This run uses the IHP SG13G2 PDK with a modified .lib file. The gates' delay, capacitance and power values were changed, so the results differ from those of the original IHP SG13G2. The other PDK files (.lef, .gds, wire RC) are unchanged.

<file path="src/rtl/br_pkg.sv">
// Shared types and defaults for the register-bank bulk sequencer.
// Latency: n/a (types and constants only).
// Backpressure: n/a.
package br_pkg;

    localparam int DW_DEF        = 32;
    localparam int AW_DEF        = 5;
    localparam int N_REGS_DEF    = 32;
    localparam int FIRST_REG_DEF = 0;

    // Encoded sequencer states; IDLE is the all-zero reset encoding.
    typedef enum logic [2:0] {
        S_IDLE     = 3'd0,
        S_LOAD     = 3'd1,
        S_DUMP_RD  = 3'd2,
        S_DUMP_TX0 = 3'd3,
        S_DUMP_TX1 = 3'd4,
        S_DONE     = 3'd5
    } state_t;

    localparam int N_STATES = 6;

endpackage

</file>
<file path="src/rtl/br_seq_skid.sv">
// Two-entry holding buffer for one register pair read from the bank, streamed out as two beats.
// Latency: a capture is presented on valid/data/addr the cycle after load; second beat follows its handshake.
// Backpressure: valid/data/addr are held stable while ready is low; the buffer empties after the second handshake.
//
// Ports: load captures d0/d1 with beat address base; valid/data/addr/ready form the output stream.
module br_seq_skid
    import br_pkg::*;
#(
    parameter int DW = DW_DEF,
    parameter int AW = AW_DEF
) (
    input  logic          clk,
    input  logic          rst_n,
    input  logic          load,
    input  logic [DW-1:0] d0,
    input  logic [DW-1:0] d1,
    input  logic [AW-1:0] base,
    input  logic          ready,
    output logic          valid,
    output logic [DW-1:0] data,
    output logic [AW-1:0] addr
);

    // The output data register doubles as slot 0; only slot 1 needs its own storage.
    logic [DW-1:0] buf1;
    logic          ptr;

    always_ff @(posedge clk or negedge rst_n) begin
        if (!rst_n) begin
            valid <= 1'b0;
            data  <= '0;
            addr  <= '0;
            buf1  <= '0;
            ptr   <= 1'b0;
        end else if (load) begin
            valid <= 1'b1;
            data  <= d0;
            addr  <= base;
            buf1  <= d1;
            ptr   <= 1'b0;
        end else if (valid && ready) begin
            if (!ptr) begin
                data <= buf1;
                addr <= addr + AW'(1);
                ptr  <= 1'b1;
            end else begin
                // Data/addr keep their last value; only valid drops.
                valid <= 1'b0;
                ptr   <= 1'b0;
            end
        end
    end

endmodule

</file>
<file path="src/rtl/br_seq.sv">
// Bulk load/dump sequencer driving the read/write port of a register bank.
// Latency: load word written the cycle after its accept; dump beat pair 2 cycles after addresses are set.
// Backpressure: ld_ready is high throughout LOAD; dump beats hold until dp_ready.
//
// Ports: start_load/start_dump (IDLE only), ld_* load stream in, dp_* dump stream out,
// busy/done status, br_* drive the bank (Din, WA, RegWrite, RA1, RA2) and receive DR1/DR2.
module br_seq
    import br_pkg::*;
#(
    parameter int N_REGS    = N_REGS_DEF,
    parameter int AW        = AW_DEF,
    parameter int DW        = DW_DEF,
    parameter int FIRST_REG = FIRST_REG_DEF
) (
    input  logic          clk,
    input  logic          rst_n,
    input  logic          start_load,
    input  logic          start_dump,
    input  logic          ld_valid,
    input  logic [DW-1:0] ld_data,
    output logic          ld_ready,
    output logic          dp_valid,
    output logic [DW-1:0] dp_data,
    output logic [AW-1:0] dp_addr,
    input  logic          dp_ready,
    output logic          busy,
    output logic          done,
    output logic [DW-1:0] br_din,
    output logic [AW-1:0] br_wa,
    output logic          br_regwrite,
    output logic [AW-1:0] br_ra1,
    output logic [AW-1:0] br_ra2,
    input  logic [DW-1:0] br_dr1,
    input  logic [DW-1:0] br_dr2
);

    // One extra index bit so FIRST_REG+N_REGS (e.g. 32) is representable.
    localparam int            IW        = AW + 1;
    localparam logic [IW-1:0] IDX_FIRST = IW'(FIRST_REG);
    localparam logic [IW-1:0] IDX_LAST  = IW'(FIRST_REG + N_REGS - 1);
    localparam logic [IW-1:0] IDX_END   = IW'(FIRST_REG + N_REGS);

    state_t        state;
    state_t        state_nxt;
    logic [IW-1:0] idx;
    logic          accept;
    logic          dp_hs;
    logic          pair_last;
    logic          cap;

    assign accept    = (state == S_LOAD) && ld_valid;
    assign dp_hs     = dp_valid && dp_ready;
    assign pair_last = (idx + IW'(2)) == IDX_END;
    assign cap       = (state == S_DUMP_RD);

    assign ld_ready  = (state == S_LOAD);
    assign busy      = (state != S_IDLE);

    always_ff @(posedge clk or negedge rst_n) begin
        if (!rst_n) begin
            state <= S_IDLE;
        end else begin
            state <= state_nxt;
        end
    end

    always_comb begin
        state_nxt = state;
        case (state)
            S_IDLE: begin
                // Load has priority; a simultaneous dump request is dropped.
                if (start_load) begin
                    state_nxt = S_LOAD;
                end else if (start_dump) begin
                    state_nxt = S_DUMP_RD;
                end
            end
            S_LOAD: begin
                if (accept && (idx == IDX_LAST)) begin
                    state_nxt = S_DONE;
                end
            end
            S_DUMP_RD: begin
                state_nxt = S_DUMP_TX0;
            end
            S_DUMP_TX0: begin
                if (dp_hs) begin
                    state_nxt = S_DUMP_TX1;
                end
            end
            S_DUMP_TX1: begin
                if (dp_hs) begin
                    state_nxt = pair_last ? S_DONE : S_DUMP_RD;
                end
            end
            S_DONE: begin
                state_nxt = S_IDLE;
            end
            default: begin
                state_nxt = S_IDLE;
            end
        endcase
    end

    always_ff @(posedge clk or negedge rst_n) begin
        if (!rst_n) begin
            idx         <= IDX_FIRST;
            br_regwrite <= 1'b0;
            br_wa       <= '0;
            br_din      <= '0;
            br_ra1      <= '0;
            br_ra2      <= '0;
            done        <= 1'b0;
        end else begin
            // Write enable is a single-cycle pulse per accepted word; WA/Din are
            // loaded on the same edge so they are stable for the whole pulse.
            br_regwrite <= accept;
            done        <= (state_nxt == S_DONE);

            if (accept) begin
                br_wa  <= idx[AW-1:0];
                br_din <= ld_data;
                idx    <= idx + IW'(1);
            end

            if (state == S_IDLE) begin
                if (start_load) begin
                    idx <= IDX_FIRST;
                end else if (start_dump) begin
                    idx    <= IDX_FIRST;
                    br_ra1 <= AW'(FIRST_REG);
                    br_ra2 <= AW'(FIRST_REG + 1);
                end
            end

            if ((state == S_DUMP_TX1) && dp_hs && !pair_last) begin
                idx    <= idx + IW'(2);
                br_ra1 <= br_ra1 + AW'(2);
                br_ra2 <= br_ra2 + AW'(2);
            end
        end
    end

    // Bank read data is combinational, so the pair is captured the cycle
    // after the read addresses were registered.
    br_seq_skid #(
        .DW(DW),
        .AW(AW)
    ) u_skid (
        .clk  (clk),
        .rst_n(rst_n),
        .load (cap),
        .d0   (br_dr1),
        .d1   (br_dr2),
        .base (idx[AW-1:0]),
        .ready(dp_ready),
        .valid(dp_valid),
        .data (dp_data),
        .addr (dp_addr)
    );

endmodule
</file>
<file path="config.mk">
export PLATFORM = ihp-sg13g2
export DESIGN_NAME = br_seq
export DESIGN_NICKNAME = d
export VERILOG_FILES = /design/src/rtl/br_pkg.sv /design/src/rtl/br_seq_skid.sv /design/src/rtl/br_seq.sv
export SDC_FILE = /design/constraint.sdc
export NUM_CORES = 1
export LEC_CHECK = 0
export ABC_AREA = 1
export BUFFER_PORTS_ARGS = -buffer_cell sg13g2_buf_2
export CORE_ASPECT_RATIO = 0.75
export CORE_MARGIN = 20
export CORE_UTILIZATION = 44
export CTS_CLUSTER_DIAMETER = 30
export DETAILED_ROUTE_END_ITERATION = 8
export LIB_FILES = /design/modified/sg13g2_stdcell_typ_1p20V_25C.lib
export PLACE_DENSITY = 0.81
export SETUP_SLACK_MARGIN = 0.2
export SYNTH_ARGS = -nofsm -noshare
export SYNTH_HDL_FRONTEND = slang
export SYNTH_SLANG_ARGS = --single-unit
</file>
<file path="constraint.sdc">
create_clock -name clk -period 2.2 [get_ports clk]
set_input_delay 0.22 -clock clk [delete_from_list [all_inputs] [get_ports clk]]
set_output_delay 0.22 -clock clk [all_outputs]
set_load 0.005 [all_outputs]
</file>
<file path="ihp-sg13g2_excerpts/config.mk">
# Some lines of ihp-sg13g2/config.mk
# The design's config.mk overrides what is set with ?=.
export DONT_USE_CELLS += \
sg13g2_lgcp_1 \
sg13g2_sighold \
sg13g2_slgcp_1 \
sg13g2_dfrbp_2
export MIN_ROUTING_LAYER    ?= Metal2
export MAX_ROUTING_LAYER    ?= Metal5
</file>
<file path="ihp-sg13g2_excerpts/tech.lef">
# Some lines of ihp-sg13g2/lef/sg13g2_tech.lef
LAYER Metal2
  TYPE ROUTING ;
  DIRECTION VERTICAL ;
  PITCH 0.48 ;
  WIDTH 0.20 ;
END Metal2
LAYER Metal3
  TYPE ROUTING ;
  DIRECTION HORIZONTAL ;
  PITCH 0.42 ;
  WIDTH 0.20 ;
END Metal3
LAYER Metal4
  TYPE ROUTING ;
  DIRECTION VERTICAL ;
  PITCH 0.48 ;
  WIDTH 0.20 ;
END Metal4
LAYER Metal5
  TYPE ROUTING ;
  DIRECTION HORIZONTAL ;
  PITCH 0.42 ;
  WIDTH 0.20 ;
END Metal5
# Some lines of ihp-sg13g2/lef/sg13g2_stdcell.lef
SITE CoreSite
  CLASS CORE ;
  SIZE 0.48 BY 3.78 ;
END CoreSite
</file>
<file path="ihp-sg13g2_excerpts/setRC.tcl">
# Some lines of ihp-sg13g2/setRC.tcl
# Resistance in kohm and capacitance in pF, per um of wire. Final timing uses extracted values instead.
set_layer_rc -layer Metal2 -resistance 2.53519E-03 -capacitance 1.69121E-04
set_layer_rc -layer Metal3 -resistance 1.54329E-03 -capacitance 1.82832E-04
set_layer_rc -layer Metal4 -resistance 6.31424E-04 -capacitance 1.66454E-04
set_layer_rc -layer Metal5 -resistance 6.84051E-04 -capacitance 8.57431E-05
set_wire_rc -signal -resistance 2.07259E-03 -capacitance 1.73072E-04
set_wire_rc -clock -resistance 2.48603E-03 -capacitance 1.44812E-04
</file>
<file path="ihp-sg13g2_excerpts/modified/cells.lib">
/* Modified .lib (not the original IHP SG13G2 values) */
/* Excerpt of the modified library that the flow read. It holds, for a selection of cell families,
   the type with the most instances after synthesis of the first run. It also covers part of the
   worst setup path after synthesis of the first run. Some of that path's arcs have their delay
   table, with only the index points near the path's slews and loads. Further tables are examples,
   with their first few index points only. Other cells, attributes and tables are omitted. */
/* /design/modified/sg13g2_stdcell_typ_1p20V_25C.lib (modified) */
library (sg13g2_stdcell_typ_1p20V_25C) {
  delay_model : table_lookup;
  capacitive_load_unit (1,pf);
  leakage_power_unit : "1pW";
  time_unit : "1ns";
  voltage_unit : "1V";
  input_threshold_pct_fall : 50;
  input_threshold_pct_rise : 50;
  nom_voltage : 1.2;
  output_threshold_pct_fall : 50;
  output_threshold_pct_rise : 50;
  slew_lower_threshold_pct_fall : 20;
  slew_lower_threshold_pct_rise : 20;
  slew_upper_threshold_pct_fall : 80;
  slew_upper_threshold_pct_rise : 80;
  power_lut_template (POWER_7x7ds1) {
    variable_1 : input_transition_time;
    variable_2 : total_output_net_capacitance;
  }
  lu_table_template (TIMING_DELAY_7x7ds1) {
    variable_1 : input_net_transition;
    variable_2 : total_output_net_capacitance;
  }
  power_lut_template (passive_POWER_7x1ds1) {
    variable_1 : input_transition_time;
  }
  cell (sg13g2_a21oi_1) {
    area : 9.072;
    cell_leakage_power : 83.5682;
    pin (Y) {
      direction : "output";
      function : "!((A1*A2)+B1)";
      timing () {
        related_pin : "A1";
        timing_sense : negative_unate;
        timing_type : combinational;
        cell_rise (TIMING_DELAY_7x7ds1) {
          index_1 ("0.0186, 0.0966, 0.174");
          index_2 ("0.001, 0.0234");
          values ( \
            "0.0478484, 0.182277", \
            "0.0741008, 0.215385", \
            "0.0884713, 0.243221" \
          );
        }
      }
    }
    pin (A1) {
      direction : "input";
      capacitance : 0.00358656;
      rise_capacitance : 0.00355324;
      fall_capacitance : 0.00361988;
    }
    pin (A2) {
      direction : "input";
      capacitance : 0.00362889;
      rise_capacitance : 0.00368403;
      fall_capacitance : 0.00357376;
    }
    pin (B1) {
      direction : "input";
      capacitance : 0.00342517;
      rise_capacitance : 0.00350907;
      fall_capacitance : 0.00334127;
    }
  }
  cell (sg13g2_and2_1) {
    area : 9.072;
    cell_leakage_power : 136.234;
    pin (X) {
      direction : "output";
      function : "(A*B)";
      timing () {
        related_pin : "A";
        timing_sense : positive_unate;
        timing_type : combinational;
        cell_rise (TIMING_DELAY_7x7ds1) {
          index_1 ("0.0186, 0.0966");
          index_2 ("0.001, 0.0234, 0.039");
          values ( \
            "0.0722643, 0.147239, 0.194876", \
            "0.107351, 0.183387, 0.23094" \
          );
        }
      }
    }
    pin (A) {
      direction : "input";
      capacitance : 0.00322905;
      rise_capacitance : 0.00323135;
      fall_capacitance : 0.00322674;
    }
    pin (B) {
      direction : "input";
      capacitance : 0.00322087;
      rise_capacitance : 0.00328866;
      fall_capacitance : 0.00315308;
    }
  }
  cell (sg13g2_buf_1) {
    area : 7.2576;
    cell_leakage_power : 109.214;
    pin (X) {
      direction : "output";
      function : "A";
    }
    pin (A) {
      direction : "input";
      capacitance : 0.00226339;
      rise_capacitance : 0.00229273;
      fall_capacitance : 0.00223405;
    }
  }
  cell (sg13g2_buf_16) {
    area : 45.36;
    pin (X) {
      direction : "output";
      function : "A";
      timing () {
        related_pin : "A";
        timing_sense : positive_unate;
        timing_type : combinational;
        cell_rise (TIMING_DELAY_7x7ds1) {
          index_1 ("0.0186, 0.0966, 0.174");
          index_2 ("0.001, 0.3744");
          values ( \
            "0.0402981, 0.0935582", \
            "0.0673992, 0.121519", \
            "0.0849787, 0.14055" \
          );
        }
      }
    }
    pin (A) {
      direction : "input";
      capacitance : 0.0170499;
      rise_capacitance : 0.0173358;
      fall_capacitance : 0.016764;
    }
  }
  cell (sg13g2_dfrbpq_1) {
    area : 48.9888;
    cell_leakage_power : 280.784;
    pin (Q) {
      direction : "output";
      function : "IQ";
      timing () {
        related_pin : "CLK";
        timing_sense : non_unate;
        timing_type : rising_edge;
        cell_rise (TIMING_DELAY_7x7ds1) {
          index_1 ("0.0186, 0.0966");
          index_2 ("0.001, 0.0234");
          values ( \
            "0.143807, 0.203832", \
            "0.178372, 0.238926" \
          );
        }
      }
    }
    pin (CLK) {
      direction : "input";
      capacitance : 0.00301895;
      rise_capacitance : 0.00323659;
      fall_capacitance : 0.00276504;
      internal_power () {
        rise_power (passive_POWER_7x1ds1) {
          index_1 ("0.0186, 0.0966");
          values ( \
            "0.0130352, 0.0125794" \
          );
        }
      }
    }
    pin (D) {
      direction : "input";
      capacitance : 0.00154739;
      rise_capacitance : 0.00153639;
      fall_capacitance : 0.00155839;
    }
    pin (RESET_B) {
      direction : "input";
      capacitance : 0.00554446;
      rise_capacitance : 0.00555528;
      fall_capacitance : 0.00553543;
    }
    ff (IQ,IQN) {
      clear : "RESET_B'";
      clocked_on : "CLK";
      next_state : "D";
    }
  }
  cell (sg13g2_inv_1) {
    area : 5.4432;
    cell_leakage_power : 59.223;
    pin (Y) {
      direction : "output";
      function : "!(A)";
      timing () {
        related_pin : "A";
        timing_sense : negative_unate;
        timing_type : combinational;
        cell_rise (TIMING_DELAY_7x7ds1) {
          index_1 ("0.0186, 0.0966, 0.174");
          index_2 ("0.001, 0.0234");
          values ( \
            "0.0205647, 0.0848969", \
            "0.0398334, 0.127379", \
            "0.0494593, 0.16103" \
          );
        }
      }
    }
    pin (A) {
      direction : "input";
      capacitance : 0.00298215;
      rise_capacitance : 0.00303597;
      fall_capacitance : 0.00292834;
    }
  }
  cell (sg13g2_mux2_1) {
    area : 18.144;
    cell_leakage_power : 150.267;
    pin (X) {
      direction : "output";
      function : "(!S*A0)+(S*A1)";
      timing () {
        related_pin : "A0";
        timing_sense : positive_unate;
        timing_type : combinational;
        cell_rise (TIMING_DELAY_7x7ds1) {
          index_1 ("0.0186, 0.0966, 0.174");
          index_2 ("0.001, 0.0234");
          values ( \
            "0.0567666, 0.107509", \
            "0.0822841, 0.133266", \
            "0.0996486, 0.151272" \
          );
        }
      }
      internal_power () {
        related_pin : "S";
        rise_power (POWER_7x7ds1) {
          index_1 ("0.0186, 0.0966");
          index_2 ("0.001, 0.0234, 0.039");
          values ( \
            "0.0154305, 0.0160775, 0.0161243", \
            "0.0152752, 0.0158894, 0.0159887" \
          );
        }
      }
    }
    pin (A0) {
      direction : "input";
      capacitance : 0.00250249;
      rise_capacitance : 0.00254071;
      fall_capacitance : 0.00246427;
    }
    pin (A1) {
      direction : "input";
      capacitance : 0.00259615;
      rise_capacitance : 0.00263421;
      fall_capacitance : 0.00255809;
    }
    pin (S) {
      direction : "input";
      capacitance : 0.00454528;
      rise_capacitance : 0.00458693;
      fall_capacitance : 0.00450363;
    }
  }
  cell (sg13g2_nand2_1) {
    area : 7.2576;
    cell_leakage_power : 60.9342;
    pin (Y) {
      direction : "output";
      function : "!(A*B)";
    }
    pin (A) {
      direction : "input";
      capacitance : 0.00300137;
      rise_capacitance : 0.00304475;
      fall_capacitance : 0.00295799;
    }
    pin (B) {
      direction : "input";
      capacitance : 0.00309724;
      rise_capacitance : 0.00321987;
      fall_capacitance : 0.00297461;
    }
  }
  cell (sg13g2_nand2_2) {
    area : 10.8864;
    pin (Y) {
      direction : "output";
      function : "!(A*B)";
      timing () {
        related_pin : "B";
        timing_sense : negative_unate;
        timing_type : combinational;
        cell_fall (TIMING_DELAY_7x7ds1) {
          index_1 ("0.0186, 0.0966");
          index_2 ("0.001, 0.0468, 0.078");
          values ( \
            "0.0375646, 0.149167, 0.223638", \
            "0.0642382, 0.190571, 0.265844" \
          );
        }
      }
    }
    pin (A) {
      direction : "input";
      capacitance : 0.00581528;
      rise_capacitance : 0.00591159;
      fall_capacitance : 0.00571899;
    }
    pin (B) {
      direction : "input";
      capacitance : 0.00594166;
      rise_capacitance : 0.0061904;
      fall_capacitance : 0.00569291;
    }
  }
  cell (sg13g2_nor2_1) {
    area : 7.2576;
    cell_leakage_power : 88.7281;
    pin (Y) {
      direction : "output";
      function : "!(A+B)";
      timing () {
        related_pin : "A";
        timing_sense : negative_unate;
        timing_type : combinational;
        cell_rise (TIMING_DELAY_7x7ds1) {
          index_1 ("0.0186, 0.0966, 0.174");
          index_2 ("0.001, 0.0234, 0.039");
          values ( \
            "0.0440453, 0.181563, 0.275831", \
            "0.0688911, 0.214242, 0.308827", \
            "0.0823914, 0.242756, 0.338547" \
          );
        }
      }
    }
    pin (A) {
      direction : "input";
      capacitance : 0.00325353;
      rise_capacitance : 0.00322303;
      fall_capacitance : 0.00328402;
    }
    pin (B) {
      direction : "input";
      capacitance : 0.00312339;
      rise_capacitance : 0.00320226;
      fall_capacitance : 0.00304451;
    }
  }
  cell (sg13g2_nor2b_2) {
    area : 12.7008;
    pin (Y) {
      direction : "output";
      function : "!(A+!B_N)";
      timing () {
        related_pin : "A";
        timing_sense : negative_unate;
        timing_type : combinational;
        cell_rise (TIMING_DELAY_7x7ds1) {
          index_1 ("0.0186, 0.0966, 0.174");
          index_2 ("0.001, 0.0468, 0.078");
          values ( \
            "0.032258, 0.175264, 0.269947", \
            "0.0538706, 0.212355, 0.307185", \
            "0.0647884, 0.247613, 0.343795" \
          );
        }
      }
    }
    pin (A) {
      direction : "input";
      capacitance : 0.00606867;
      rise_capacitance : 0.00623594;
      fall_capacitance : 0.0059014;
    }
    pin (B_N) {
      direction : "input";
      capacitance : 0.0028681;
      rise_capacitance : 0.00291577;
      fall_capacitance : 0.00282043;
    }
  }
  cell (sg13g2_o21ai_1) {
    area : 9.072;
    cell_leakage_power : 140.57;
    pin (Y) {
      direction : "output";
      function : "!((A1+A2)*B1)";
      timing () {
        related_pin : "A2";
        timing_sense : negative_unate;
        timing_type : combinational;
        cell_rise (TIMING_DELAY_7x7ds1) {
          index_1 ("0.0186, 0.0966, 0.174, 0.3294");
          index_2 ("0.001, 0.0234, 0.039");
          values ( \
            "0.0444477, 0.164437, 0.246039", \
            "0.066802, 0.191514, 0.273384", \
            "0.0824919, 0.217964, 0.300167", \
            "0.105128, 0.267134, 0.354181" \
          );
        }
      }
      internal_power () {
        related_pin : "B1";
        rise_power (POWER_7x7ds1) {
          index_1 ("0.0186, 0.0966, 0.174");
          index_2 ("0.001, 0.0234");
          values ( \
            "0.00253743, 0.0033069", \
            "0.00230764, 0.00295326", \
            "0.0025298, 0.00273652" \
          );
        }
      }
    }
    pin (A1) {
      direction : "input";
      capacitance : 0.00428187;
      rise_capacitance : 0.00439951;
      fall_capacitance : 0.00416423;
    }
    pin (A2) {
      direction : "input";
      capacitance : 0.00424256;
      rise_capacitance : 0.00447998;
      fall_capacitance : 0.00400515;
    }
    pin (B1) {
      direction : "input";
      capacitance : 0.00407623;
      rise_capacitance : 0.00419052;
      fall_capacitance : 0.00396194;
    }
  }
  cell (sg13g2_or3_1) {
    area : 12.7008;
    cell_leakage_power : 107.292;
    pin (X) {
      direction : "output";
      function : "(A+B+C)";
      timing () {
        related_pin : "A";
        timing_sense : positive_unate;
        timing_type : combinational;
        cell_rise (TIMING_DELAY_7x7ds1) {
          index_1 ("0.0186, 0.0966");
          index_2 ("0.001, 0.0234, 0.039");
          values ( \
            "0.0581008, 0.118977, 0.158316", \
            "0.0948978, 0.156129, 0.195432" \
          );
        }
      }
    }
    pin (A) {
      direction : "input";
      capacitance : 0.00311308;
      rise_capacitance : 0.00312577;
      fall_capacitance : 0.00310039;
    }
    pin (B) {
      direction : "input";
      capacitance : 0.00303316;
      rise_capacitance : 0.00307726;
      fall_capacitance : 0.00298906;
    }
    pin (C) {
      direction : "input";
      capacitance : 0.0028837;
      rise_capacitance : 0.00299927;
      fall_capacitance : 0.00276814;
    }
  }
  cell (sg13g2_tielo) {
    area : 7.2576;
    cell_leakage_power : 60.7404;
    pin (L_LO) {
      direction : "output";
      function : "0";
    }
  }
  cell (sg13g2_xnor2_1) {
    area : 14.5152;
    cell_leakage_power : 124.651;
    pin (Y) {
      direction : "output";
      function : "!(A^B)";
      timing () {
        related_pin : "A";
        timing_sense : non_unate;
        timing_type : combinational;
        cell_rise (TIMING_DELAY_7x7ds1) {
          index_1 ("0.0186, 0.0966, 0.174");
          index_2 ("0.001, 0.0234");
          values ( \
            "0.0451488, 0.154724", \
            "0.0680084, 0.181424", \
            "0.0822092, 0.204485" \
          );
        }
      }
    }
    pin (A) {
      direction : "input";
      capacitance : 0.00668993;
      rise_capacitance : 0.00672943;
      fall_capacitance : 0.00665043;
    }
    pin (B) {
      direction : "input";
      capacitance : 0.00605509;
      rise_capacitance : 0.00608044;
      fall_capacitance : 0.00602974;
    }
  }
}
</file>
Results with the modified .lib:
; After elaboration in Yosys (flattened, before gate mapping)
; Index checks and enable logic that the tools add are counted.
[word_totals]
ff_bits = 129
wordCells = 74
in_bits = 102
output_inout_bits = 89
[classes]
muxes = 32
addsub = 5
eq_ne = 9
n_reduce_logical = 15
[op_table]
columns = op, n
row1 = $mux W32, 3
row2 = $mux W5, 11
row3 = $mux W6, 5
row4 = $mux W3, 6
row5 = $pmux W3 S5, 1
row6 = $add A5 B2 Y5 const B, 2
row7 = $reduce_bool A2 Y1, 4
row8 = $add A6 B1 Y6 const B, 1
row9 = $add A6 B2 Y6 const B, 1
row10 = $eq A3 B2 Y1 const B, 2
row11 = $eq A3 B3 Y1 const B, 2
row12 = $eq A6 B5 Y1 const B, 1
row13 = $eq A6 B6 Y1 const B, 1
row14 = $mux W1, 6
row15 = $add A5 B1 Y5 const B, 1
row16 = $logic_and A1 B1 Y1, 5
row17 = $reduce_and A2 Y1, 2
row18 = $eq A3 B1 Y1 const B, 1
row19 = $logic_not A3 Y1, 1
row20 = $reduce_and A3 Y1, 1
row21 = $reduce_bool A3 Y1, 1
row22 = $ne A2 B1 Y1 const B, 1
row23 = $ne A2 B2 Y1 const B, 1
row24 = $logic_not A1 Y1, 1

; Depth between registers and ports, before layout
; Gate-level depths: netlist of the first run.
[depth]
depth_word = 7
depth_mapped = 11
depth_no_buf = 9

; Cells and area by module
; From an unflattened synthesis of the first run, not the netlist that was laid out.
[unflattened]
cells_unflattened = 559
hier_area_um2 = 10169.7
[by_module_without_submodules]
columns = mod, seq_area_each_um2, n_inst, area_per_inst_um2, cells_per_inst
row1 = br_seq_skid, 3478.2, 1, 5798.8, 351
row2 = br_seq, 2792.4, 1, 4370.9, 208

; Least setup slack after synthesis of the first run
; Ideal clock, no wire load.
[synth_timing]
kind = register -> register
startpoint = register idx[1]
endpoint = register idx[3]
period_less_slack_ns = 1.019
t_required_ns = 2.087
path_slack_ns = 1.181
setup_time_ns = 0.113
path_buffers = 1
arrival_time_ns = 0.906
stages_incl_launch_ff = 10
cell_sequence = dfrbpq_1 > buf_16 > nand2_2 > nor2b_2 > nand3_1 > o21ai_1 > o21ai_1 > nand2_1 > nand2_1 > nor2_1
[synth_via]
elab_chain_len = 6
elab_cells_between_ends = 10
classes_between = 2 x add/sub / 1 x eq/ne / 5 x mux / 2 x reduce/logical
[synth_lines]
columns = element, line
row1 = "start, declared", br_seq.sv:45  ; logic [IW-1:0] idx;
row2 = "start signal, assigned", br_seq.sv:123  ; idx <= idx + IW'(1);
row3 = "start signal, assigned", br_seq.sv:137  ; idx <= idx + IW'(2);
row4 = $add A6 B1 Y6, br_seq.sv:123
row5 = $mux W6, br_seq.sv:120  ; if (accept) begin
row6 = $mux W6, br_seq.sv:129  ; end else if (start_dump) begin
row7 = $mux W6, br_seq.sv:127  ; if (start_load) begin
row8 = $mux W6, br_seq.sv:126  ; if (state == S_IDLE) begin
row9 = $mux W6 *, br_seq.sv:136  ; if ((state == S_DUMP_TX1) && dp_hs && !pair_last) begin
; Mark *: on every way between the ends. The rest lies on a longest branch, timed or not.
; A chain may end at the register's enable or synchronous reset.

; Final worst setup path of the first run
[layout_timing]
startpoint = register state[0]
endpoint = register idx[2]
[layout_via]
elab_chain_len = 7
elab_cells_between_ends = 11
classes_between = 2 x eq/ne / 5 x mux / 4 x reduce/logical
[layout_lines]
columns = element, line
row1 = "start, declared", br_seq.sv:43  ; state_t state;
row2 = "start signal, assigned", br_seq.sv:63  ; state <= state_nxt;
row3 = $eq A3 B1 Y1, br_seq.sv:51  ; assign accept = (state == S_LOAD) && ld_valid;
row4 = $logic_and A1 B1 Y1, br_seq.sv:51
row5 = $mux W6, br_seq.sv:120
row6 = $mux W6, br_seq.sv:129
row7 = $mux W6, br_seq.sv:127
row8 = $mux W6, br_seq.sv:126
row9 = $mux W6 *, br_seq.sv:136
; Marked as above.

; The excerpt's cells in the synthesized netlist of the first run
[synth_cell_usage]
columns = lib_cell, n, total_area_um2
row1 = dfrbpq_1, 128, 6270.6
row2 = o21ai_1, 86, 780.2
row3 = inv_1, 85, 462.7
row4 = mux2_1, 64, 1161.2
row5 = nand2_1, 52, 377.4
row6 = buf_1, 18, 130.6
row7 = nor2_1, 18, 130.6
row8 = a21oi_1, 15, 136.1
row9 = xnor2_1, 5, 72.6
row10 = nand2_2, 2, 21.8
row11 = buf_16, 1, 45.4
row12 = nor2b_2, 1, 12.7
row13 = or3_1, 1, 12.7
row14 = and2_1, 1, 9.1
row15 = tielo, 1, 7.3
row16 = other types (16), 44, 444.4
row17 = all cells, 522, 10075.2

; Cell delays on the worst setup path before layout of the first run
; Ideal clock, no wire load.
[synth_path_start]
kind = register -> register
launch_clock_arrival_ns = 0.0000
[synth_path_arcs]
columns = lib_cell, arc, edge_in_out, input_slew_ns, load_pF, cell_delay_ns
row1 = dfrbpq_1, CLK -> Q, rise -> rise, 0.0000, 0.0173, 0.1792
row2 = buf_16, A -> X, rise -> rise, 0.0735, 0.0219, 0.0624
row3 = nand2_2, B -> Y, rise -> fall, 0.0159, 0.0246, 0.0938
row4 = nor2b_2, A -> Y, fall -> rise, 0.1002, 0.0099, 0.0855
row5 = nand3_1, A -> Y, rise -> fall, 0.0758, 0.0069, 0.1131
row6 = o21ai_1, A2 -> Y, fall -> rise, 0.0998, 0.0075, 0.1039
row7 = o21ai_1, A2 -> Y, rise -> fall, 0.0904, 0.0166, 0.1019
row8 = nand2_1, A -> Y, fall -> rise, 0.0882, 0.0030, 0.0550
row9 = nand2_1, A -> Y, rise -> fall, 0.0418, 0.0033, 0.0527
row10 = nor2_1, A -> Y, fall -> rise, 0.0520, 0.0015, 0.0580
[synth_capture]
arrival_time_ns = 0.9055
t_required_ns = 2.0867
path_slack_ns = 1.1812

Results with the modified .lib:
==> results_dict.tcl, run 1 <==
set metrics [dict create \
    clock_skew_ps 6.72 \
    vias 4336 \
    dieArea_um2 36700 \
    cp_common_cell "nand2_1" \
    synth_area_leader_cell "dfrbpq_1" \
    regArea_um2 6270 \
    final_nets 882 \
    slowest_delay_ps 350 \
    cts_hold_buf 0 \
    grt_max_degree 17 \
    drt_iter0_markers 200 \
    route.metal4.wl_um 278 \
    clk_path_buf_depth 3 \
    path_clk_slew_ps 20 \
    relSlewSlack_pct 84.3 \
    post_cts_resized 0 \
    design_area_um2 13400 \
    hp-class "in2reg" \
    fp-row-count 33 \
    dpl.hpwl_um 17700 \
    setup_viol 0 \
    tightest_slew_ps 394 \
    yosys.area_share.simple_pct 8.16 \
    drive_gt1_share_pct 32.1 \
    worstSkewPairLatency_ps 250 \
    r2r_start "state[0]$_DFF_PN0_" \
    postRouteAntennaNets 0 \
    die_w_um 215 \
    ioPinCount 191 \
    yosys_register_bits 128 \
    drv_slew 0 \
    synthMuxAreaShare_pct 11.7 \
    holdPathEnd "br_din[29]$_DFFE_PN0P_" \
    cts_setup_buffers 0 \
    synthCells 522 \
    core_um2 21700 \
    r2r_cells 7 \
    critical-path-top-delay-family "simple AND/OR/NAND/NOR gates" \
    fin_crit_sh_pct 65.6 \
    outcome "complete, but fails checks" \
    antennaDiodeCount 0 \
    endpoint_kind "flop" \
    period_needed_ps 1440 \
    worstPathCellList "nor2_1 > nand2_1 > inv_1 > nand3_1 > inv_2 > nand2_1 > a21oi_1" \
    numCtsBuffers 49 \
    grt.total_usage_pct 8.07 \
    cts_tree "done" \
    worstHoldPathCells 2 \
    rsz0062_at_grt "false" \
    grt_pass1_vias 4715 \
    drv_fanout 1 \
    yosysTopAreaCellShare_pct 62.2 \
    synth_area_um2 10100 \
    multi_input_area_um2 3050 \
    io_buffers 189 \
    die_height_um 171 \
    peakVddDrop_mv 16.6 \
    synth-compound-area-share_pct 9.65 \
    drc 0 \
    cts.sinks 128 \
    taps 0 \
    gp_congestion 0.581 \
    worst_slack_ps 757 \
    cp-start-kind "flop" \
    ys_top_cells_by_area "dfrbpq_1 62%, mux2_1 12%, o21ai_1 7.7%" \
    total_power_mw 13.4 \
    synth.avg_cell_area_um2 19.3 \
    place_area_um2 11900 \
    crit_slowest_cell "nand3_1" \
    synth_fp_nets 624 \
    cts-root-buf "buf_8" \
    finalCoreUtilization_pct 61.5 \
    rr_endpoint "idx[2]$_DFF_PN0_" \
    num-fill-cells 1076 \
    yosysWarnings 1 \
    cp_data_arrival_time_ps 1570 \
    vias_per_cell 5.57 \
    fmax_mhz 693 \
    hp-start "ld_data[29]" \
    start_util_pct 46.4 \
    cp_num_buf_inv 2 \
    synth_seq_area_share_pct 62.2 \
    antenna_found_initial 0 \
    ys_types 31 \
    pre_cts_ws_ps 745 \
    violations "fanout limit" \
    firstDrtPassIters 4 \
    syn_to_final_growth_pct 32.7 \
    setup_tns_ps 0 \
    path_class "reg2reg" \
    wl_per_cell_um 28.7 \
    htreeDepth 5 \
    synth_comb_area_leader "multiplexers" \
    path_max_fanout 8 \
    wl_metal3_um 9470 \
    metal2_length_um 12600 \
    finalHoldViolCount 0 \
    synthXorXnorAreaFrac_pct 0.720 \
    grt_pass1_wl_um 33600 \
    r2r_setup_slack_ps 760 \
    overflow 0 \
    power_leakage_nw 617 \
    totalWireLength_um 22300 \
    crit_required_ps 2330 \
    drv_cap 0 \
    cellPowerDensity_nw_per_um2 1000 \
]
[final cells by class]
class                      instances  area share [%]
clock buffer                      49            11.3
inverter                          89            3.71
multi-input combinational        277            22.8
sequential                       128            46.9
tie                                1          0.0543
timing repair buffer             234            15.3
[worst register-to-register path, delay by kind of cell, from the launching register on]
| family | cells | stage delay [ps] |
|---|---|---|
| buffers and inverters | 2 | 280 |
| AOI/OAI and AO/OA | 1 | 100 |
| DFF | 1 | 210 |
| and+or+nand+nor | 4 | 740 |
[logic make-up (layout without fill, tap and decap cells)]
logic type | after synthesis | in the layout
other | 1 | 1
buffers and inverters | 116 | 372
AO/OA/AOI/OAI | 106 | 106
AND/OR/NAND/NOR | 101 | 101
flip-flops | 128 | 128
XOR/XNOR | 5 | 5
multiplexers | 65 | 65
[state kept, by name (all words and copies together), names as in the netlist]
name,flops
br_regwrite,1
br_din,32
u_skid.addr,5
br_ra1,4
u_skid.valid,1
u_skid.data,32
idx,6
state,3
br_wa,5
br_ra2,5
u_skid.buf1,32
u_skid.ptr,1
done,1
[how the worst max path moves through the flow]
| stage | from | endpoint | slack [ps] | cells after the start |
|---|---|---|---|---|
| floorplan | idx[1]$_DFF_PN0_ | idx[3]$_DFF_PN0_ | 1180 | 9 |
| global placement | dp_ready | idx[2]$_DFF_PN0_ | 770 | 7 |
| detailed placement | dp_ready | idx[2]$_DFF_PN0_ | 740 | 7 |
| CTS | state[0]$_DFF_PN0_ | idx[2]$_DFF_PN0_ | 760 | 7 |
| global route | state[0]$_DFF_PN0_ | idx[2]$_DFF_PN0_ | 570 | 7 |
| finish | state[0]$_DFF_PN0_ | idx[2]$_DFF_PN0_ | 760 | 7 |
[synth_stat cells (all sizes together)]
| master | count |
|---|---|
| nand3b | 1 |
| and2 | 1 |
| nand3 | 8 |
| buf | 27 |
| inv | 89 |
| nand2b | 2 |
| a21oi | 15 |
| mux2 | 65 |
| a21o | 1 |
| nand4 | 1 |
| or2 | 1 |
| nor3 | 8 |
| nand2 | 54 |
| dfrbpq | 128 |
| a22oi | 4 |
| tielo | 1 |
| nor2b | 5 |
| or3 | 1 |
| xnor2 | 5 |
| nor2 | 19 |
| o21ai | 86 |
[report_power, final]
part           internal (mW)  switching (mW)  total, mW
clock                   3.82           0.870       4.69
sequential              5.41           0.351       5.76
combinational           1.90            1.08       2.98
[routing by layer]
layer	vias to the layer above	track usage, %	part of all wire [%]
Metal4	0	0	1.2
Metal3	67	12.3	42
Metal1	2309	-	-
Metal2	1960	21.0	56
Metal5	-	0	0
[per-stage QoR]
step	cells	hold slack (ps)
3_5_place_dp	729	261
3_3_place_gp	729	260
5_1_grt	778	93.6
6_report	778	118
4_1_cts	778	103
2_1_floorplan	522	255
[cell usage in the layout, fill, tap and decap left out]
master      n
a21o_1      1
nand2b_1    2
nor2b_1     4
buf_8      33
nand2_2     2
dfrbpq_1  128
mux2_1     64
and2_1      1
nor2b_2     1
inv_4       1
nand3_1     8
nor2_2      1
tielo       1
nor3_2      2
buf_1      44
nor2_1     18
nand4_1     1
xnor2_1     5
nand2_1    52
nand3b_1    1
or2_1       1
nor3_1      6
a22oi_1     4
mux2_2      1
buf_2     190
inv_2       3
inv_1      85
or3_1       1
a21oi_1    15
o21ai_1    86
buf_16     16
Power figures use the tool's default switching activity.
==> inputs of run 2 (changes only) <==
- ABC_AREA: 1 -> 0
- PLACE_DENSITY: 0.81 -> 0.84
- clock period: 2.2 -> 1.18 ns (I/O delays scaled with it)
Results with the modified .lib:
==> run 2 against run 1 <==
  * The flow still finishes with violations (fanout limit)
  * Register-to-register slack worse by 590 ps
  * Routed wire length up 5.4%
  * Synthesized area up 1.9%
  * Synthesized cell count down 20%
  * Clock power up 86%
  * Global-route usage up 0.057 points
  * Critical path depth unchanged
  * Final area up 5.6%
  * Critical path type unchanged
  * Critical endpoint is now br_ra1[2]$_DFFE_PN0P_
  * Largest power group is now the clock network
==> results_dict.tcl, run 2 <==
set metrics [dict create \
    overflow 0 \
    tightest_slew_ps 228 \
    drv_fanout 1 \
    power_leakage_nw 644 \
    taps 0 \
    htreeDepth 5 \
    setup_tns_ps 0 \
    synth_fp_nets 521 \
    synth_seq_area_share_pct 61.1 \
    drive_gt1_share_pct 39.7 \
    clock_skew_ps 4.70 \
    clk_path_buf_depth 3 \
    vias 4239 \
    fp-row-count 34 \
    drc 0 \
    die_height_um 172 \
    yosys_most_used_dff "dfrbpq_1" \
    relSlewSlack_pct 90.9 \
    yosysWarnings 1 \
    path_class "reg2reg" \
    r2r_cells 7 \
    drt_iter0_markers 197 \
    path_max_fanout 5 \
    synth_area_um2 10300 \
    cellPowerDensity_nw_per_um2 1130 \
    grt_max_degree 17 \
    final_common_cell "buf_2" \
    die_w_um 216 \
    peakVddDrop_mv 14.1 \
    synth.avg_cell_area_um2 24.5 \
    cts.sinks 128 \
    num-fill-cells 1043 \
    crit_required_ps 1320 \
    dieArea_um2 37300 \
    yosysTopAreaCellShare_pct 61.1 \
    final_cell_mix "200 x buf_2, 137 x mux2_1, 119 x dfrbpq_1, 70 x buf_1, 35 x buf_8" \
    finalHoldViolCount 0 \
    grt_pass1_wl_um 34000 \
    vias_per_cell 5.85 \
    ys_top_cells_by_area "dfrbpq_1 61%, mux2_1 24%, nand2_1 1.1%" \
    synth_most_common_cell "mux2_1" \
    gp_congestion 0.607 \
    cts_tree "done" \
    endpoint_kind "flop" \
    yosys-top-cells-count "137 x mux2_1, 128 x dfrbpq_1, 15 x inv_1, 15 x nand2_1, 12 x buf_1" \
    place_area_um2 12100 \
    worstSkewPairLatency_ps 250 \
    synthCells 419 \
    cts-root-buf "buf_8" \
    hp-class "in2reg" \
    ys_types 34 \
    syn_to_final_growth_pct 37.5 \
    violations "fanout limit" \
    final_nets 829 \
    postRouteAntennaNets 0 \
    cp_data_arrival_time_ps 1150 \
    drv_cap 0 \
    totalWireLength_um 23500 \
    yosys_register_bits 128 \
    core_um2 22600 \
    antenna_found_initial 0 \
    io_buffers 189 \
    outcome "complete, but fails checks" \
    synth_area_leader_cell "dfrbpq_1" \
    setup_viol 0 \
    path_clk_slew_ps 20 \
    fmax_mhz 985 \
    period_needed_ps 1020 \
    numCtsBuffers 49 \
    grt_pass1_vias 4584 \
    design_area_um2 14100 \
    antennaDiodeCount 0 \
    worstHoldPathCells 2 \
    firstDrtPassIters 4 \
    cp-start-kind "flop" \
    ioPinCount 191 \
    grt.total_usage_pct 8.12 \
    reg.largest.list "br_din (32), u_skid.buf1 (32), u_skid.data (32)" \
    wl_per_cell_um 32.4 \
    start_util_pct 45.3 \
    dpl.hpwl_um 17900 \
    rsz0062_at_grt "true" \
    fin_crit_sh_pct 86.0 \
    total_power_mw 15.9 \
    drv_slew 0 \
]
-- run 2: changes by cell type after synthesis, sizes merged, moves of 5 or more --
cell | previous run | this run
nand2 | 54 | 16
and2 | 1 | 7
nand3 | 8 | 3
a21o | 1 | 7
nand2b | 2 | 9
inv | 89 | 16
a221oi | 0 | 7
o21ai | 86 | 9
nor2 | 19 | 10
mux2 | 65 | 138
a21oi | 15 | 7
-- run 2: final cells by class --
type                       instances  area, µm²  share of cell area, %
sequential                       128       6290                   44.6
clock buffer                      49       1500                   10.7
timing repair buffer             285       2570                   18.2
multi-input combinational        246       3650                   25.9
inverter                          16       92.5                  0.656
tie                                1       7.26                 0.0514
-- run 2: critical path, cell delays in order, from the launching register on --
cell and delay (ps):
dfrbpq_2 180, buf_1 70, buf_1 50, nand4_1 120, buf_2 80, nor2_2 140, a221oi_1 140, a21o_1 140
-- run 2: logic make-up (layout without fill, tap and decap cells) --
kind of cell,after synthesis,count (layout),share of synthesized area [%]
muxes,138,138,24.4
DFF,128,128,61.1
and+or+nand+nor,70,70,6.27
buffers and inverters,44,350,3.87
AOI/OAI and AO/OA,33,33,3.59
xor gates and xnor gates,5,5,0.707
other,1,1,0.0707
-- run 2: repair_timing --
item / CTS / global route
pin swaps: 5 / 9
setup endpoints to repair: 81 / 79
hold buffers: 3 / 2
hold endpoints to repair: 3 / 2
gates resized for setup: 14 / 24
setup buffers: 9 / 24
-- run 2: through the flow --
stage / std cells / utilization [%] / hold WS, ps / worst slack (ps)
after global routing: 725 / 62.3 / 0.0243 / 130
after floorplan: 419 / - / 207 / 216
after detailed placement: 638 / 53.6 / 261 / 80.1
final: 725 / 62.3 / 17.7 / 165
after global placement: 638 / 53.6 / 259 / 131
after CTS: 699 / 61.0 / 0.0640 / 197
-- run 2: power by group --
group	switching (mW)	internal (mW)
Clock	1.61	7.12
Sequential	0	6.90
Combinational	0.103	0.188
Total	1.71	14.2
-- run 2: worst paths after layout --
kind	from	end	slack, ps
worst max register to register	idx[3]$_DFF_PN0_	br_ra1[2]$_DFFE_PN0P_	160
worst max-delay path	idx[3]$_DFF_PN0_	br_ra1[2]$_DFFE_PN0P_	160
worst min register to register	u_skid.buf1[26]$_DFFE_PN0P_	u_skid.buf1[26]$_DFFE_PN0P_	260
max in group asynchronous	rst_n	br_regwrite$_DFF_PN0_	750
worst min-delay path	br_dr1[5]	u_skid.data[5]$_DFFE_PN0P_	20
min in group asynchronous	rst_n	u_skid.buf1[26]$_DFFE_PN0P_	60
-- run 2: routing by layer --
| metal | track usage, % | wire length [µm] | up-vias | share of wire, % |
|---|---|---|---|---|
| Metal5 | 0 | 0 | - | 0 |
| Metal4 | 0 | 506 | 0 | 2.2 |
| Metal3 | 13.5 | 10600 | 84 | 45 |
| Metal1 | - | - | 2198 | - |
| Metal2 | 19.8 | 12500 | 1957 | 53 |
==> inputs of run 3 (changes only) <==
- CORE_ASPECT_RATIO: 0.75 -> default
Results with the modified .lib:
==> run 3 against run 2 <==
  * First-iteration DRC count rose by 78%
  * Die area fell by 0.34%
  * Power rose by 1.5%
  * Largest power group unchanged
  * Final cell count rose by 7.6%
  * Count of clock-buffer cells in the layout did not move
  * Sequential cell count did not move
  * Critical path type unchanged
  * Clock power rose by 0.8%
  * Utilization rose by 4.3 points
  * Via count rose by 13%
  * The flow still finishes with violations (fanout limit)
==> results_dict.tcl, run 3 (synthesis gave the netlist of run 2 again) <==
set metrics [dict create \
    outcome "complete, but fails checks" \
    violations "fanout limit" \
    path_max_fanout 8 \
    worstSkewPairLatency_ps 260 \
    r2r_start "idx[0]$_DFFE_PN0N_" \
    cts_tree "done" \
    switching_share_pct 11.2 \
    path_clk_slew_ps 20 \
    cp-start-kind "flop" \
    pwr-share-seq_pct 42.7 \
    regArea_um2 6280 \
    r2r_setup_slack_ps 190 \
    drv_cap 0 \
    dieArea_um2 37200 \
    path_class "reg2reg" \
    numCtsBuffers 49 \
    grt_max_degree 17 \
    antennaDiodeCount 0 \
    io_buffers 189 \
    relSlewSlack_pct 91.0 \
    htreeDepth 5 \
    totalWireLength_um 27100 \
    core_um2 22400 \
    grt.total_usage_pct 9.06 \
    drive_gt1_share_pct 37.8 \
    postRouteAntennaNets 0 \
    cts-root-buf "buf_8" \
    overflow 0 \
    wl_per_cell_um 34.7 \
    clock_skew_ps 8.54 \
    taps 0 \
    die_height_um 193 \
    fin_crit_sh_pct 83.5 \
    tightest_slew_ps 225 \
    multi_input_area_um2 3640 \
    cp_data_arrival_time_ps 1130 \
    vias 4778 \
    final_cell_mix "215 x buf_2, 137 x mux2_1, 121 x dfrbpq_1, 66 x buf_1, 53 x dlygate4sd3_1" \
    design_area_um2 14900 \
    setup_viol 0 \
    syn_to_final_growth_pct 45.5 \
    cellPowerDensity_nw_per_um2 1080 \
    hp-start "ld_data[22]" \
    peakVddDrop_mv 10.8 \
    period_needed_ps 986 \
    crit_required_ps 1320 \
    hp-class "in2reg" \
    power_leakage_nw 599 \
    final_nets 884 \
    dpl.hpwl_um 17500 \
    total_power_mw 16.2 \
    antenna_found_initial 0 \
    route.metal4.wl_um 1340 \
    clk_path_buf_depth 3 \
    num-fill-cells 954 \
    firstDrtPassIters 4 \
    cts.sinks 128 \
    grt_pass1_vias 4772 \
    vias_per_cell 6.13 \
    place_area_um2 12100 \
    p_sw_mw 1.81 \
    start_util_pct 45.8 \
    drc 0 \
    metal2_length_um 14900 \
    power_frac_comb_pct 2.9 \
    setup_tns_ps 0 \
    rsz0062_at_grt "true" \
    rr_endpoint "br_ra2[4]$_DFFE_PN0P_" \
    endpoint_kind "flop" \
    grt_pass1_wl_um 37000 \
    reg.largest.list "br_din (32), u_skid.buf1 (32), u_skid.data (32)" \
    gp_congestion 0.556 \
    drt_iter0_markers 351 \
    worstHoldPathCells 2 \
    finalHoldViolCount 0 \
    fp-row-count 39 \
    wl_metal3_um 10800 \
    holdPathEnd "br_din[22]$_DFFE_PN0P_" \
    cell_internal_pwr_mw 14.4 \
    ioPinCount 191 \
    r2r_cells 5 \
    final_common_cell "buf_2" \
    die_w_um 193 \
    drv_fanout 1 \
    drv_slew 0 \
    fmax_mhz 1010 \
    clock_power_share_pct 54.4 \
]
run 3: cell count changes in the layout (fill, tap and decap cells not counted), sizes merged:
cell,delta
dlygate4sd3,+48
buf,+7
run 3: per-layer routing:
layer   track usage (%)  up-vias  part of all wire [%]
Metal1                -     2303                     -
Metal2             24.1     2261                    55
Metal4            0.424        8                   5.0
Metal5                0        -                  0.15
Metal3             13.0      206                    40
run 3: how the worst max path moves through the flow:
| stage | end | startpoint | cells after the start |
|---|---|---|---|
| after floorplan | br_ra1[2]$_DFFE_PN0P_ | u_skid.valid$_DFFE_PN0P_ | 6 |
| after global placement | br_ra2[2]$_DFFE_PN0P_ | idx[4]$_DFF_PN0_ | 4 |
| after detailed placement | idx[5]$_DFF_PN0_ | state[0]$_DFF_PN0_ | 6 |
| after CTS | idx[5]$_DFF_PN0_ | u_skid.valid$_DFFE_PN0P_ | 5 |
| after global routing | br_ra2[4]$_DFFE_PN0P_ | idx[0]$_DFFE_PN0N_ | 5 |
| final | br_ra2[4]$_DFFE_PN0P_ | idx[0]$_DFFE_PN0N_ | 5 |
run 3: cell type report:
cell class / instances / area share (%)
inverters: 16 / 0.620
multi-input cells: 246 / 24.4
flip-flops and latches: 128 / 42.1
clock buffers: 49 / 10.1
repair buffers: 340 / 22.8
tie cells: 1 / 0.0486
run 3: stage by stage:
stage	std cells	utilization (%)	setup slack (ps)	hold slack, ps
floorplan	419	-	216	207
global placement	636	54.0	113	259
detailed placement	636	54.0	38.8	260
CTS	734	64.0	180	0.444
global route	780	66.6	132	1.28
finish	780	66.6	194	14.7
run 3: worst max-delay path, stage by stage, from the launching register on:
cell      delay (ps)
dfrbpq_1         240
nor2_1           100
and2_2           170
buf_1             70
nor4_2           150
mux2_1           140
run 3: repair_timing:
item	CTS	global route
pin swaps	5	9
endpoints found under the setup margin	94	67
gates resized for setup	11	21
cloned	0	0
setup buffers	12	30
hold buffers	37	16
hold endpoints to repair	37	16
run 3: power groups by stage:
| stage | sequential (mW) | clock [mW] | combinational (mW) |
|---|---|---|---|
| final | 6.90 | 8.80 | 0.466 |
| after global routing | 6.90 | 9.06 | 0.487 |
| after CTS | 6.90 | 8.80 | 0.401 |
| after detailed placement | 6.94 | 0 | 0.271 |
| after global placement | 6.94 | 0 | 0.262 |
| after floorplan | 6.94 | 0 | 0.00485 |
